[src/rtl/alu_arbiter.sv]
// alu_arbiter: two-requester arbiter feeding a shared 4-bit ALU (optional flags via ALU_ARBITER_FLAGS_EN)
module alu_arbiter #(
  parameter int FAIR = 1
) (
  input  logic       clk,
  input  logic       rst,
  input  logic       req0,
  input  logic [2:0] op0,
  input  logic [3:0] a0,
  input  logic [3:0] b0,
  input  logic       req1,
  input  logic [2:0] op1,
  input  logic [3:0] a1,
  input  logic [3:0] b1,
  output logic       gnt0,
  output logic       gnt1,
  output logic       done0,
  output logic       done1,
  output logic [3:0] result,
  output logic       busy
`ifdef ALU_ARBITER_FLAGS_EN
  ,
  output logic       zero,
  output logic       cout
`endif
);
  typedef enum logic [1:0] {IDLE, EXEC, DONE} state_t;
  state_t state, state_n;
  logic [2:0] op_r, op_n;
  logic [3:0] a_r, a_n, b_r, b_n, alu, result_n;
  logic win, win_n, last, last_n, pick1;
  logic gnt0_n, gnt1_n, done0_n, done1_n;
`ifdef ALU_ARBITER_FLAGS_EN
  logic [4:0] sum;
  logic carry, zero_n, cout_n;
`endif
  // a lone request always wins; on a tie, round-robin hands it to whoever did not win last
  assign pick1 = req1 && (!req0 || (FAIR != 0 && !last));
  assign busy = state != IDLE;
  // ALU on the latched operands
  always_comb begin
    alu = op_r == 3'd1 ? b_r - a_r :
          op_r == 3'd2 ? a_r - b_r :
          op_r == 3'd3 ? a_r + b_r :
          op_r == 3'd4 ? a_r ^ b_r :
          op_r == 3'd5 ? a_r | b_r :
          op_r == 3'd6 ? a_r & b_r :
          op_r == 3'd7 ? 4'hF : 4'h0;
`ifdef ALU_ARBITER_FLAGS_EN
    sum = {1'b0, a_r} + {1'b0, b_r};
    carry = op_r == 3'd3 ? sum[4] :
            op_r == 3'd1 ? b_r < a_r :
            op_r == 3'd2 ? a_r < b_r : 1'b0;
`endif
  end
  // next state, operand latch and one-cycle grant/done pulses
  always_comb begin
    state_n = state;
    op_n = op_r;
    a_n = a_r;
    b_n = b_r;
    win_n = win;
    last_n = last;
    result_n = result;
    gnt0_n = 1'b0;
    gnt1_n = 1'b0;
    done0_n = 1'b0;
    done1_n = 1'b0;
`ifdef ALU_ARBITER_FLAGS_EN
    zero_n = zero;
    cout_n = cout;
`endif
    case (state)
      IDLE: if (req0 || req1) begin
        state_n = EXEC;
        win_n = pick1;
        last_n = pick1;
        op_n = pick1 ? op1 : op0;
        a_n = pick1 ? a1 : a0;
        b_n = pick1 ? b1 : b0;
        gnt0_n = !pick1;
        gnt1_n = pick1;
      end
      EXEC: begin
        state_n = DONE;
        result_n = alu;
        done0_n = !win;
        done1_n = win;
`ifdef ALU_ARBITER_FLAGS_EN
        zero_n = alu == 4'h0;
        cout_n = carry;
`endif
      end
      default: state_n = IDLE;
    endcase
  end
  // state and output registers; reset aborts any transaction in flight
  always_ff @(posedge clk or posedge rst) begin
    if (rst) begin
      state <= IDLE;
      op_r <= 3'd0;
      a_r <= 4'h0;
      b_r <= 4'h0;
      win <= 1'b0;
      last <= 1'b1;
      result <= 4'h0;
      gnt0 <= 1'b0;
      gnt1 <= 1'b0;
      done0 <= 1'b0;
      done1 <= 1'b0;
`ifdef ALU_ARBITER_FLAGS_EN
      zero <= 1'b0;
      cout <= 1'b0;
`endif
    end else begin
      state <= state_n;
      op_r <= op_n;
      a_r <= a_n;
      b_r <= b_n;
      win <= win_n;
      last <= last_n;
      result <= result_n;
      gnt0 <= gnt0_n;
      gnt1 <= gnt1_n;
      done0 <= done0_n;
      done1 <= done1_n;
`ifdef ALU_ARBITER_FLAGS_EN
      zero <= zero_n;
      cout <= cout_n;
`endif
    end
  end
endmodule

[config.mk]
export PLATFORM = asap7
export DESIGN_NAME = alu_arbiter
export DESIGN_NICKNAME = d
export VERILOG_FILES = /design/src/rtl/alu_arbiter.sv
export SDC_FILE = /design/constraint.sdc
export NUM_CORES = 1
export LEC_CHECK = 0
export ABC_AREA = 1
export BUFFER_PORTS_ARGS = -buffer_cell BUFx2_ASAP7_75t_R
export CAP_MARGIN = 10
export CELL_PAD_IN_SITES_DETAIL_PLACEMENT = 1
export CELL_PAD_IN_SITES_GLOBAL_PLACEMENT = 2
export CORE_ASPECT_RATIO = 0.75
export CORE_MARGIN = 2.5
export CORE_UTILIZATION = 37
export CORNER = BC
export DETAILED_ROUTE_END_ITERATION = 12
export GPL_TIMING_DRIVEN = 1
export PLACE_DENSITY_LB_ADDON = 0.2
export SYNTH_ARGS = -nofsm -noshare
export SYNTH_HDL_FRONTEND = slang
export SYNTH_SLANG_ARGS = --single-unit
[constraint.sdc]
# times in ps, capacitances in fF
create_clock -name clk -period 200 [get_ports clk]
set_input_delay 10 -clock clk [delete_from_list [all_inputs] [get_ports clk]]
set_output_delay 10 -clock clk [all_outputs]
set_load 3 [all_outputs]
==> reports/results.txt, run 1 <==
CTS sink count: 23. In the synthesized netlist the dominant register cell turns out to be DFFASRHQNx1. Cells fill 53.6% of the core in the end.

Clock-pin slew was measured on the worst setup and hold paths at 32 ps. From bottom edge to top edge, the die measures 11.9 µm. In the global route stage, M4 resource usage came out at 3.08%. The type of the worst setup path is flip-flop to flip-flop. The I/O pin count is 35, and the number of buffers added by the clock tree synthesis step is 3.

The type of element capturing the critical path was a flip-flop. After synthesis the cells add up to 23.4 µm². The most critical setup path has its startpoint at b_r[0]. Across the run, the number of max-cap violations was 0.

For the pin with the worst max-slew slack, the measured transition is 95.7 ps. Minimum clock period after layout: 191 ps. The power per cell area was 46,600 nW/µm²; the total routed wirelength was 568 µm. In the routed layout, each cell is associated on average with a via count of 5.71.

TritonCTS built the clock tree. The worst setup path is launched from a flip-flop. VDD sags by at most 7750 µV. Of the cells placed in the final design, the portion with a size suffix greater than 1 is 48.2%.

The number of global-route vias before repair was 1,818. The cell area reported after detailed placement came out at 27.9 µm². The starting density of the core is 39.6%, and the site row count is 24. After detailed routing, the average wire length per cell comes to 1.76 µm. For this design, the slowest cell found on the critical path is DFFASRHQNx1. In this run, distinct cell masters in the synthesized netlist total 34. For this run, asynchronously set or reset flops after synthesis account for 100%. The cell chosen for the clock root is BUFx2. The logs give 0 ps for the total negative slack for setup checks and 214 ps for the worst endpoint data arrival time. The combined global-route utilization of all metal layers was 4.19%. In this run the remaining antenna-violating nets after routing total 0. For the max-slew violation count, the log shows 0.

Summing the sequential cell areas from Yosys gives 37.3% of the chip area. The worst setup skew after layout is 4.98 ps. Endpoint of the lowest-slack register-to-register path: result[1]. The required time at the worst-slack endpoint is 223 ps. For the worst flop-to-flop path, the logic depth is 5. After layout, the worst setup slack is 9.02 ps. The run finished with clean final reports.

In the synthesized netlist, the number of instances is 168. Number of synthesized register bits: 23. In this run the worst hold path is classified as primary input to async pin. For this block, the initial DRC count from the detailed router was 34.

The number of buffers added on ports is 34, and the normalized max-slew margin is 70.1%. After the last flow step, the layout net total stands at 304. The first detailed-routing pass ran for 2 iterations.

The maximum net fanout on the critical path was 4. The top achievable clock speed was 5.24 GHz; the number of buffers and inverters on the critical path was 1. The floorplan step defined a core boundary enclosing 59.1 µm². The half-perimeter wire length after detailed placement was 434 µm; the post-synthesis to final-layout area growth was 35.6%.

In the global route stage, M2 resource usage came out at 8.58%. The fill cell total of the finished layout was 451. The analysis attributes to cell leakage a power of 15.8 nW. Category of cells accounting for the largest share of critical-path delay: flip-flops. The largest incremental delay on the critical path was 58 ps.

The first-pass GRT wire length was 901 µm; the sum of internal, switching and leakage power was 1.48 mW. Timing analysis after detailed placement gives a worst setup slack of 16.7 ps. The routing layer with the top usage in global route was M2. The remaining design rule violation count is 0, and the maximum number of pins on one net before global-route repair is 15.

Detailed routing inserted a total of 1,839 vias. Setup repair after global routing left no endpoint under its margin. Startpoint of the worst-slack reg-to-reg timing path: b_r[0]. For the number of endpoints with negative hold slack in the final report, the log shows 0. The area of all placed cells without fillers was 31.7 µm²; the number of failing setup endpoints in the final timing report was 0.

From left edge to right edge, the die measures 14.2 µm. The H-tree depth was 1; the maximum root-to-sink buffer count was 2. A synthesized cell averages 0.139 µm². After layout, the worst path uses 95.5% of the clock period. The antenna cell count was 0. In this run the register-to-register setup slack is 9 ps.

Traced cell by cell, the critical path runs through NOR2x1 -> INVx1 -> FAx1 -> OA221x2 -> AOI22x1. The number of gates resized after CTS was 0. The total global routing overflow was 0; the yosys synthesis warning count was 1.

Routability-driven placement finished with a final weighted congestion of 0.573. The die covers 169 µm². For the worst-skew pair, the clock arrives at the later sink with an insertion delay of 38 ps. The run gives 7.82% as the M3 global-route usage.
-- state kept, by name, indices dropped and copies added (netlist names) --
signal,flops
done1,1
last,1
state,2
done0,1
gnt1,1
gnt0,1
a_r,4
op_r,3
win,1
result,4
b_r,4
-- layout by cell type (no fill, tap or decap), drive strengths merged --
cell type	Yosys	final
FA	3	3
OA221	1	1
OAI21	3	3
NOR2	29	29
DFFASRHQN	23	23
AO221	11	11
AO21	7	7
AO32	1	1
AND3	9	9
OA21	4	4
OR4	1	1
TIEHI	1	23
XNOR2	1	1
AND2	5	5
AOI22	1	1
NAND3	1	1
XOR2	5	5
OA211	1	1
NAND2	16	16
AOI21	4	4
BUF	7	91
INV	31	31
OAI22	3	3
-- worst register-to-register path, stage by stage, from the launching register on --
cell and delay, ps:
DFFASRHQNx1 58, NOR2x1 16, INVx1 12, FAx1 45, OA221x2 35, AOI22x1 10
-- worst max path at each step --
stage / end / slack (ps) / cells past startpoint
2_1_floorplan: result[1] / 11 / 7
3_3_place_gp: result[1] / 23 / 5
3_5_place_dp: result[1] / 17 / 5
4_1_cts: result[1] / 10 / 5
5_1_grt: result[1] / 2 / 5
6_report: result[1] / 9 / 5
-- kinds of logic (layout without fill, tap and decap cells) --
| kind of cell | Yosys count | after routing | share of synthesized area (%) |
|---|---|---|---|
| flip-flops | 23 | 23 | 37.3 |
| AO/OA/AOI/OAI | 36 | 36 | 19.8 |
| buffers and inverters | 38 | 122 | 10.7 |
| XOR/XNOR | 6 | 6 | 4.17 |
| adder cells (fa/ha/maj) | 3 | 3 | 2.62 |
| AND/OR/NAND/NOR | 61 | 61 | 25.2 |
| other | 1 | 23 | 0.187 |
-- Yosys cell counts, types with 2 or more instances --
cell type,number,area (µm²)
NOR2x1,24,2.10
DFFASRHQNx1,23,8.72
INVx1,23,1.01
NAND2x1,15,1.31
AO221x2,10,1.60
AND3x1,8,0.700
AO21x1,7,0.612
BUFx6f,5,0.729
INVx2,5,0.292
NOR2x2,5,0.729
XOR2x2,5,0.802
AOI21x1,4,0.467
OA21x2,4,0.408
AND2x2,3,0.262
FAx1,3,0.612
OAI21x1,3,0.350
OAI22x1,3,0.437
AND2x4,2,0.292
-- layer usage --
layer / wire [µm] / vias up
M1: - / 725
M5: 16 / 0
M2: 217 / 1014
M6: 0 / 0
M3: 260 / 85
M4: 73 / 15
M7: 0 / -
-- layout make-up --
cell class,count,area (µm²),share of cell area (%)
tie cells,23,1.01,3.17
multi-input cells,106,12.1,38.2
flip-flops and latches,23,8.72,27.5
clock buffers,4,0.452,1.42
repair buffers,87,6.44,20.3
inverters,31,1.57,4.96
well taps,48,1.40,4.41
-- timing repair --
action	4_1_cts	5_1_grt
setup buffers	0	0
hold endpoints to repair	24	3
hold buffers	43	3
-- power by group --
part           internal, mW  switching [mW]  total [mW]
clock                0.0543          0.0550       0.109
combinational         0.477           0.517       0.995
sequential            0.285          0.0893       0.374
total                 0.817           0.662        1.48
-- per-stage QoR --
| step | hold slack [ps] | cells |
|---|---|---|
| final | 0.550 | 322 |
| after global routing | 1.79 | 322 |
| after CTS | 0.0999 | 319 |
| after detailed placement | 27.2 | 272 |
| after global placement | 26.7 | 272 |
| after floorplan | 14.6 | 190 |
Note: power is estimated with default switching activity, not from simulation.
==> inputs of run 2 (changes only) <==
Settings changed: PLACE_DENSITY set to 0.8, PLACE_DENSITY_LB_ADDON 0.2 to not set.
==> run 2 against run 1 <==
  * First-iteration DRC count grew 35%
  * Count of clock-buffer cells in the layout is the same
  * Register-to-register slack gained 6 ps
  * Final cell count shrank 1.9%
  * Clock power is essentially flat
==> reports/results.txt, run 2 (synthesis gave the netlist of run 1 again) <==
The startpoint of the worst-slack reg-to-reg timing path was state[1] (was b_r[0]). Number of failing setup endpoints in the final timing report: 0 (unchanged). The tools report the endpoint of the lowest-slack register-to-register path as op_r[0] (was result[1]). The sequential cell fraction of total power is 25.3% (about the same). The maximum root-to-sink buffer count is 2 (unchanged). The die footprint came out at 169 µm² (unchanged).

Number of endpoints with negative hold slack in the final report: 0 (unchanged). The design internal power came out at 0.816 mW (was 0.817 mW). Number of buffers added on ports: 34 (unchanged). The proportion of layout cells with a drive suffix above 1 was 47.0% (was 48.2%); the number of nets in the finished design was 298 (was 304).

The area of the core came out at 59.1 µm² (unchanged). The combinational share of power is 67.4% (was 67.3%), and the mean number of vias per cell is 5.63 (was 5.71). TritonCTS built the clock tree.

The total negative slack for setup checks was 0 ps (unchanged). The die span in y was 11.9 µm (unchanged). Registers with the highest flip-flop counts: a_r (4), b_r (4), result (4) (unchanged).

The logs give 3.85 ps (was 4.98 ps) for the worst setup skew after layout and 37 ps (was 38 ps) for the later-pin clock latency in the skew report. The run gives 38 (was 43) as the post-cts hold buffer count. Max-slew violation count: 0 (unchanged).

The tools report the last element of the critical path as op_r[0] (was result[1]). The tools report the half-perimeter wire length after detailed placement as 443 µm (was 434 µm). Class of the most critical hold timing path: primary input to flip-flop (was primary input to async pin).

The first-pass GRT wire length is 858 µm (was 901 µm), and the largest incremental delay on the critical path is 61 ps (was 58 ps). Top achievable clock speed: 5.39 GHz (was 5.24 GHz). The run gives 35 (unchanged) as the I/O pin count. Fraction of power spent switching nets: 44.6% (was 44.8%). The combined global-route utilization of all metal layers was 3.92% (was 4.19%); the post-synthesis to final-layout area growth was 33.7% (was 35.6%). The H-tree depth is 1 (unchanged). The minimum hold slack is 0.214 ps (was 0.550 ps), and the die boundary width is 14.2 µm (unchanged). Commonest non-fill, non-tap cell in the layout: BUFx2 (unchanged). Final critical-path share of the clock period: 92.7% (was 95.5%). Setup repair after global routing left no endpoint under its margin. Among the stages of the critical path, the cell type that occurs most often is NOR2x2. Total global routing overflow: 0 (unchanged). The logs give 0 (unchanged) for the buffers inserted during post-CTS setup optimization and 0 (unchanged) for the post-CTS resize count. The run gives 1,779 (was 1,839) as the total number of vias.

Cell at the slowest stage of the critical path: DFFASRHQNx1 (unchanged). The peak supply drop was 8500 µV (was 7750 µV); the fill cell total of the finished layout was 447 (was 451). Measured slew at the worst slew-check pin: 66.9 ps (was 95.7 ps).

The cell chosen for the clock root is BUFx2 (unchanged). Commonest non-fill, non-tap cells in the layout: BUFx2 (77), NOR2x1 (24), INVx1 (23), DFFASRHQNx1 (23), TIEHIx1 (23) (was BUFx2 (83), NOR2x1 (24), INVx1 (23), DFFASRHQNx1 (23), TIEHIx1 (23)). The remaining design rule violation count is 0 (unchanged), and the antenna cell count is 0 (unchanged). The DRC violation total after the first TritonRoute iteration came out at 46 (was 34). The starting density of the core came out at 39.6% (unchanged). The tools report the type of element capturing the critical path as a flip-flop (unchanged). The leakage power of the design was 15.5 nW (was 15.8 nW); the site row count was 24 (unchanged). The final weighted congestion in routability-driven placement was 0.576 (was 0.573); the reg-to-reg setup timing slack was 15 ps (was 9 ps). The number of global-route vias before repair came out at 1,766 (was 1,818).

The number of detailed-route iterations in the first pass was 3 (was 2). The required time at the worst-slack endpoint is 226 ps (was 223 ps), and the depth of the most critical reg-to-reg path is 6 (was 5). Cells along the critical path: NAND2x2 -> NOR2x2 -> INVx4 -> NOR2x2 -> AO221x2 -> BUFx2 (was NOR2x1 -> INVx1 -> FAx1 -> OA221x2 -> AOI22x1). The count of maximum capacitance violations was 0 (unchanged); the worst endpoint data arrival time was 211 ps (was 214 ps). The power per cell area came out at 47,100 nW/µm² (was 46,600 nW/µm²). Normalized max-slew margin: 79.1% (was 70.1%). Core occupancy in the finished layout: 52.9% (was 53.6%). The residual antenna-violating net count after detailed routing is 0 (unchanged), and the routed length per instance is 1.70 µm (was 1.76 µm).

The total routed wirelength is 537 µm (was 568 µm), and the clock-pin slew of the registers on the worst-case setup and hold paths is 31 ps (was 32 ps). Number of buffers added by the clock tree synthesis step: 3 (unchanged). The type of origin of the critical path was a flip-flop (unchanged). The tools report the start point of the worst hold path as a0[1]. The minimum clock period after layout was 185 ps (was 191 ps). The tools report the clock network fraction of total power as 7.4% (about the same).

The maximum net fanout on the critical path works out to 12 (was 4). The CTS sink count is 23 (unchanged). The type of the worst setup path is flip-flop to flip-flop (unchanged).

The flow ran to the end, and the final reports show no timing, DRC or antenna violations. First element of the critical path: state[1] (was b_r[0]). The run gives 15 (unchanged) as the maximum number of pins on one net before global-route repair.

The net switching power of the design was 0.658 mW (was 0.662 mW).
-- run 2: worst max-delay path, delay by kind of cell (launching register included) --
| family | cells | cell delay (ps) |
|---|---|---|
| AO/OA/AOI/OAI | 1 | 28 |
| buffers and inverters | 2 | 23 |
| flip-flops | 1 | 61 |
| AND/OR/NAND/NOR | 3 | 55 |
-- run 2: worst min path at each step --
stage	end	cells after the start
3_3_place_gp	done1	2
5_1_grt	a_r[1]	3
3_5_place_dp	win	2
2_1_floorplan	a_r[3]	1
4_1_cts	b_r[1]	3
6_report	a_r[1]	3
-- run 2: power by group through the flow --
stage	clock network, mW	logic (mW)	registers [mW]
after floorplan	0	0.837	0.369
after global placement	0	0.923	0.377
after detailed placement	0	0.932	0.379
after CTS	0.110	0.999	0.374
after global routing	0.114	1.04	0.379
final	0.108	0.993	0.372
-- run 2: area by class of cell --
type | count | area (µm²) | share of cell area (%)
Sequential cell | 23 | 8.72 | 27.9
Tap cell | 48 | 1.40 | 4.47
Timing Repair Buffer | 81 | 6.01 | 19.2
Multi-Input combinational cell | 106 | 12.1 | 38.8
Tie cell | 23 | 1.01 | 3.22
Inverter | 31 | 1.57 | 5.03
Clock buffer | 4 | 0.452 | 1.44
-- run 2: routing by layer --
| layer | part of all wire (%) | up-vias | wire length, µm | track usage, % |
|---|---|---|---|---|
| M3 | 47 | 87 | 253 | 7.82 |
| M5 | 3.7 | 0 | 20 | 0.909 |
| M7 | 0 | - | 0 | 0 |
| M2 | 38 | 965 | 203 | 7.95 |
| M4 | 11 | 14 | 59 | 2.37 |
| M6 | 0 | 0 | 0 | 0 |
| M1 | - | 713 | - | - |
-- run 2: per-stage QoR --
step,area [µm²],instances,power [mW],setup WS [ps]
finish,31.3,316,1.47,14.6
global route,31.3,316,1.53,9.86
CTS,31.1,314,1.48,15.9
detailed placement,27.9,272,1.31,21.8
global placement,27.9,272,1.30,25.3
floorplan,24.4,190,1.21,10.5
==> inputs of run 3 (changes only) <==
Settings changed: CORE_UTILIZATION 37 to 33, PLACE_DENSITY 0.8 to 0.75.
Clock period 200 ps to 170 ps, I/O delays scaled along.
==> run 3 against run 2 <==
  * The flow now finishes with violations (negative setup slack)
  * Clock skew up 0.98 ps
  * Final cell count up 12%
  * Clock power up 20%
  * Sequential share of layout area down 2.9 points
  * Via count up 7.9%
  * Core utilization down 1.4 points
  * Non-clock buffer count up 33
  * Design area up 12%
  * Sequential power up 9.7%
  * Critical path type unchanged
  * Critical endpoint is now result[1]
==> reports/results.txt, run 3 (synthesis gave the netlist of run 1 again) <==
Registers with the highest flip-flop counts: a_r (4), b_r (4), result (4) (unchanged). The logs give 0 (unchanged) for the antenna cell count and 24 (was 15) for the maximum number of pins on one net before global-route repair. The proportion of layout cells with a drive suffix above 1 works out to 54.2% (was 47.0%). The later-pin clock latency in the skew report was 38 ps (was 37 ps). The tools report the cell chosen for the clock root as BUFx2 (unchanged). The type of the worst setup path is flip-flop to flip-flop (unchanged).

The first-pass GRT wire length is 999 µm (was 858 µm). The checks that failed: negative setup slack. The run gives 200 ps (was 211 ps) as the worst endpoint data arrival time. TritonCTS built the clock tree.

For the area of the core, the log shows 67.9 µm² (was 59.1 µm²). The logs give 181 µm² (was 169 µm²) for the die footprint and 300 µm (was 253 µm) for the total length of routed M3 wires. Commonest non-fill, non-tap cell in the layout: BUFx2 (unchanged).

The number of detailed-route iterations in the first pass was 4 (was 3). The power per cell area is 56,400 nW/µm² (was 47,100 nW/µm²). The peak supply drop is 11,700 µV (was 8500 µV), and the final weighted congestion in routability-driven placement is 0.559 (was 0.576). The tools report the leakage power of the design as 18.7 nW (was 15.5 nW).

For the normalized max-slew margin, the log shows 82.4% (was 79.1%). The clock-pin slew of the registers on the worst-case setup and hold paths is 32 ps (was 31 ps). Cell at the slowest stage of the critical path: DFFASRHQNx1 (unchanged). The CTS sink count came out at 23 (unchanged).

The DRC violation total after the first TritonRoute iteration was 89 (was 46); the starting density of the core was 34.5% (was 39.6%). Commonest non-fill, non-tap cells in the layout: BUFx2 (86), NOR2x1 (23), DFFASRHQNx1 (23), TIEHIx1 (23), BUFx3 (22) (was BUFx2 (77), NOR2x1 (24), INVx1 (23), DFFASRHQNx1 (23), TIEHIx1 (23)). Cells along the critical path: BUFx6f -> NOR2x2 -> INVx2 -> FAx1 -> OA221x2 -> AOI22x1 (was NAND2x2 -> NOR2x2 -> INVx4 -> NOR2x2 -> AO221x2 -> BUFx2). The largest incremental delay on the critical path was 47 ps (was 61 ps); the combined global-route utilization of all metal layers was 4.35% (was 3.92%). Die boundary width: 14.7 µm (was 14.2 µm). The tools report the type of element capturing the critical path as a flip-flop (unchanged). The total global routing overflow was 0 (unchanged); the post-synthesis to final-layout area growth was 49.3% (was 33.7%). The total routed wirelength was 627 µm (was 537 µm). The H-tree depth is 1 (unchanged), and the max-slew violation count is 0 (unchanged). The type of origin of the critical path is a flip-flop (unchanged). The top routing layer in use was M5 (unchanged). The run gives 0 (unchanged) as the count of maximum capacitance violations.

The required time at the worst-slack endpoint is 193 ps (was 226 ps). The run finished, with violations left. Site row count: 26 (was 24).

The category of cells accounting for the largest share of critical-path delay is flip-flops (unchanged). The top achievable clock speed was 5.65 GHz (was 5.39 GHz); the core occupancy in the finished layout was 51.5% (was 52.9%). The run gives 1,936 (was 1,766) as the number of global-route vias before repair.

The mean number of vias per cell was 5.44 (was 5.63); the measured slew at the worst slew-check pin was 56.3 ps (was 66.9 ps). Number of buffers added on ports: 34 (unchanged). The maximum root-to-sink buffer count is 2 (unchanged).

The number of endpoints with negative hold slack in the final report is 0 (unchanged), and the sum of internal, switching and leakage power is 1.97 mW (was 1.47 mW). The half-perimeter wire length after detailed placement is 457 µm (was 443 µm). Setup repair after global routing could not meet its margin everywhere. The number of buffers added by the clock tree synthesis step was 3 (unchanged); the worst slack at placement was -8.17 ps (was 21.8 ps). The number of buffers and inverters on the critical path came out at 2 (unchanged). The number of failing setup endpoints in the final timing report came out at 3 (was 0).

The routed length per instance works out to 1.78 µm (was 1.70 µm). The run gives 35 (unchanged) as the I/O pin count. Total number of vias: 1,919 (was 1,779).

The residual antenna-violating net count after detailed routing was 0 (unchanged); the maximum net fanout on the critical path was 4 (was 12). The logs give 4.83 ps (was 3.85 ps) for the worst setup skew after layout and 221 µm (was 203 µm) for the wire length the detailed router placed on M2. The remaining design rule violation count was 0 (unchanged); the final critical-path share of the clock period was 104% (was 92.7%). The run gives 85 µm (was 59 µm) as the sum of M4 wire segment lengths after detailed routing. The class of the most critical hold timing path was primary input to async pin (was primary input to flip-flop). The number of nets in the finished design was 331 (was 298); the minimum clock period after layout was 177 ps (was 185 ps). The least setup slack across all paths after layout is -6.93 ps (was 14.6 ps), and the die span in y is 12.3 µm (was 11.9 µm).
[run 3: cell types whose count changed in the layout (fill, tap and decap cells not counted), moves of 2 or more]
cell / change
BUFx6f: +9
INVx1: -2
BUFx2: +9
BUFx3: +15
[run 3: final timing paths]
kind / depth (start not counted) / endpoint / start / slack, ps
max: 6 / result[1] / b_r[0] / -7
min: 4 / done1 / rst / 0.4
max reg2reg: 6 / result[1] / b_r[0] / -7
min reg2reg: 1 / result[0] / result[0] / 40
max in group asynchronous: 4 / last / rst / 137
min in group clk: 4 / a_r[3] / a0[3] / 9
[run 3: power by group]
group | leakage [nW] | switching [mW] | internal, mW
Combinational | 15.7 | 0.698 | 0.734
Sequential | 2.61 | 0.0727 | 0.335
Clock | 0.359 | 0.0658 | 0.0641
Total | 18.7 | 0.836 | 1.13
[run 3: repair_timing]
| action | 4_1_cts | 5_1_grt |
|---|---|---|
| gates resized for setup | 2 | 2 |
| setup buffers | 8 | 2 |
| hold buffers | 49 | 0 |
| setup endpoints to repair | 3 | 3 |
| endpoints found under the hold margin | 35 | 0 |
| pin swaps | 4 | 3 |
[run 3: layer usage]
metal  GRT usage, %  up-vias
M1                -      778
M2             8.39     1021
M3             8.66      102
M4             3.15       18
M5            0.987        0
M6                0        0
M7                0        -
[run 3: area by class of cell]
type	count	area (µm²)
Timing Repair Buffer	114	9.29
Sequential cell	23	8.72
Fill cell	507	32.9
Clock buffer	4	0.452
Multi-Input combinational cell	106	12.3
Tap cell	52	1.52
Inverter	31	1.62
Tie cell	23	1.01
[run 3: per-stage QoR]
stage          setup TNS (ps)  area [µm²]  std cells  hold slack (ps)
6_report                -12.1        34.9        353            0.414
5_1_grt                 -35.4        34.9        353             1.50
4_1_cts                 -9.00        34.7        351             1.81
3_5_place_dp            -12.9        29.7        290             25.8
3_3_place_gp            -8.17        29.7        290             25.7
2_1_floorplan           -13.1        24.5        190             13.1
[run 3: worst register-to-register path: cells and delay by family, from the launching register on]
family,cells,stage delay (ps)
buf+inv,2,26
compound gates,2,41
flops,1,47
fa+ha+maj,1,40
simple gates,1,9
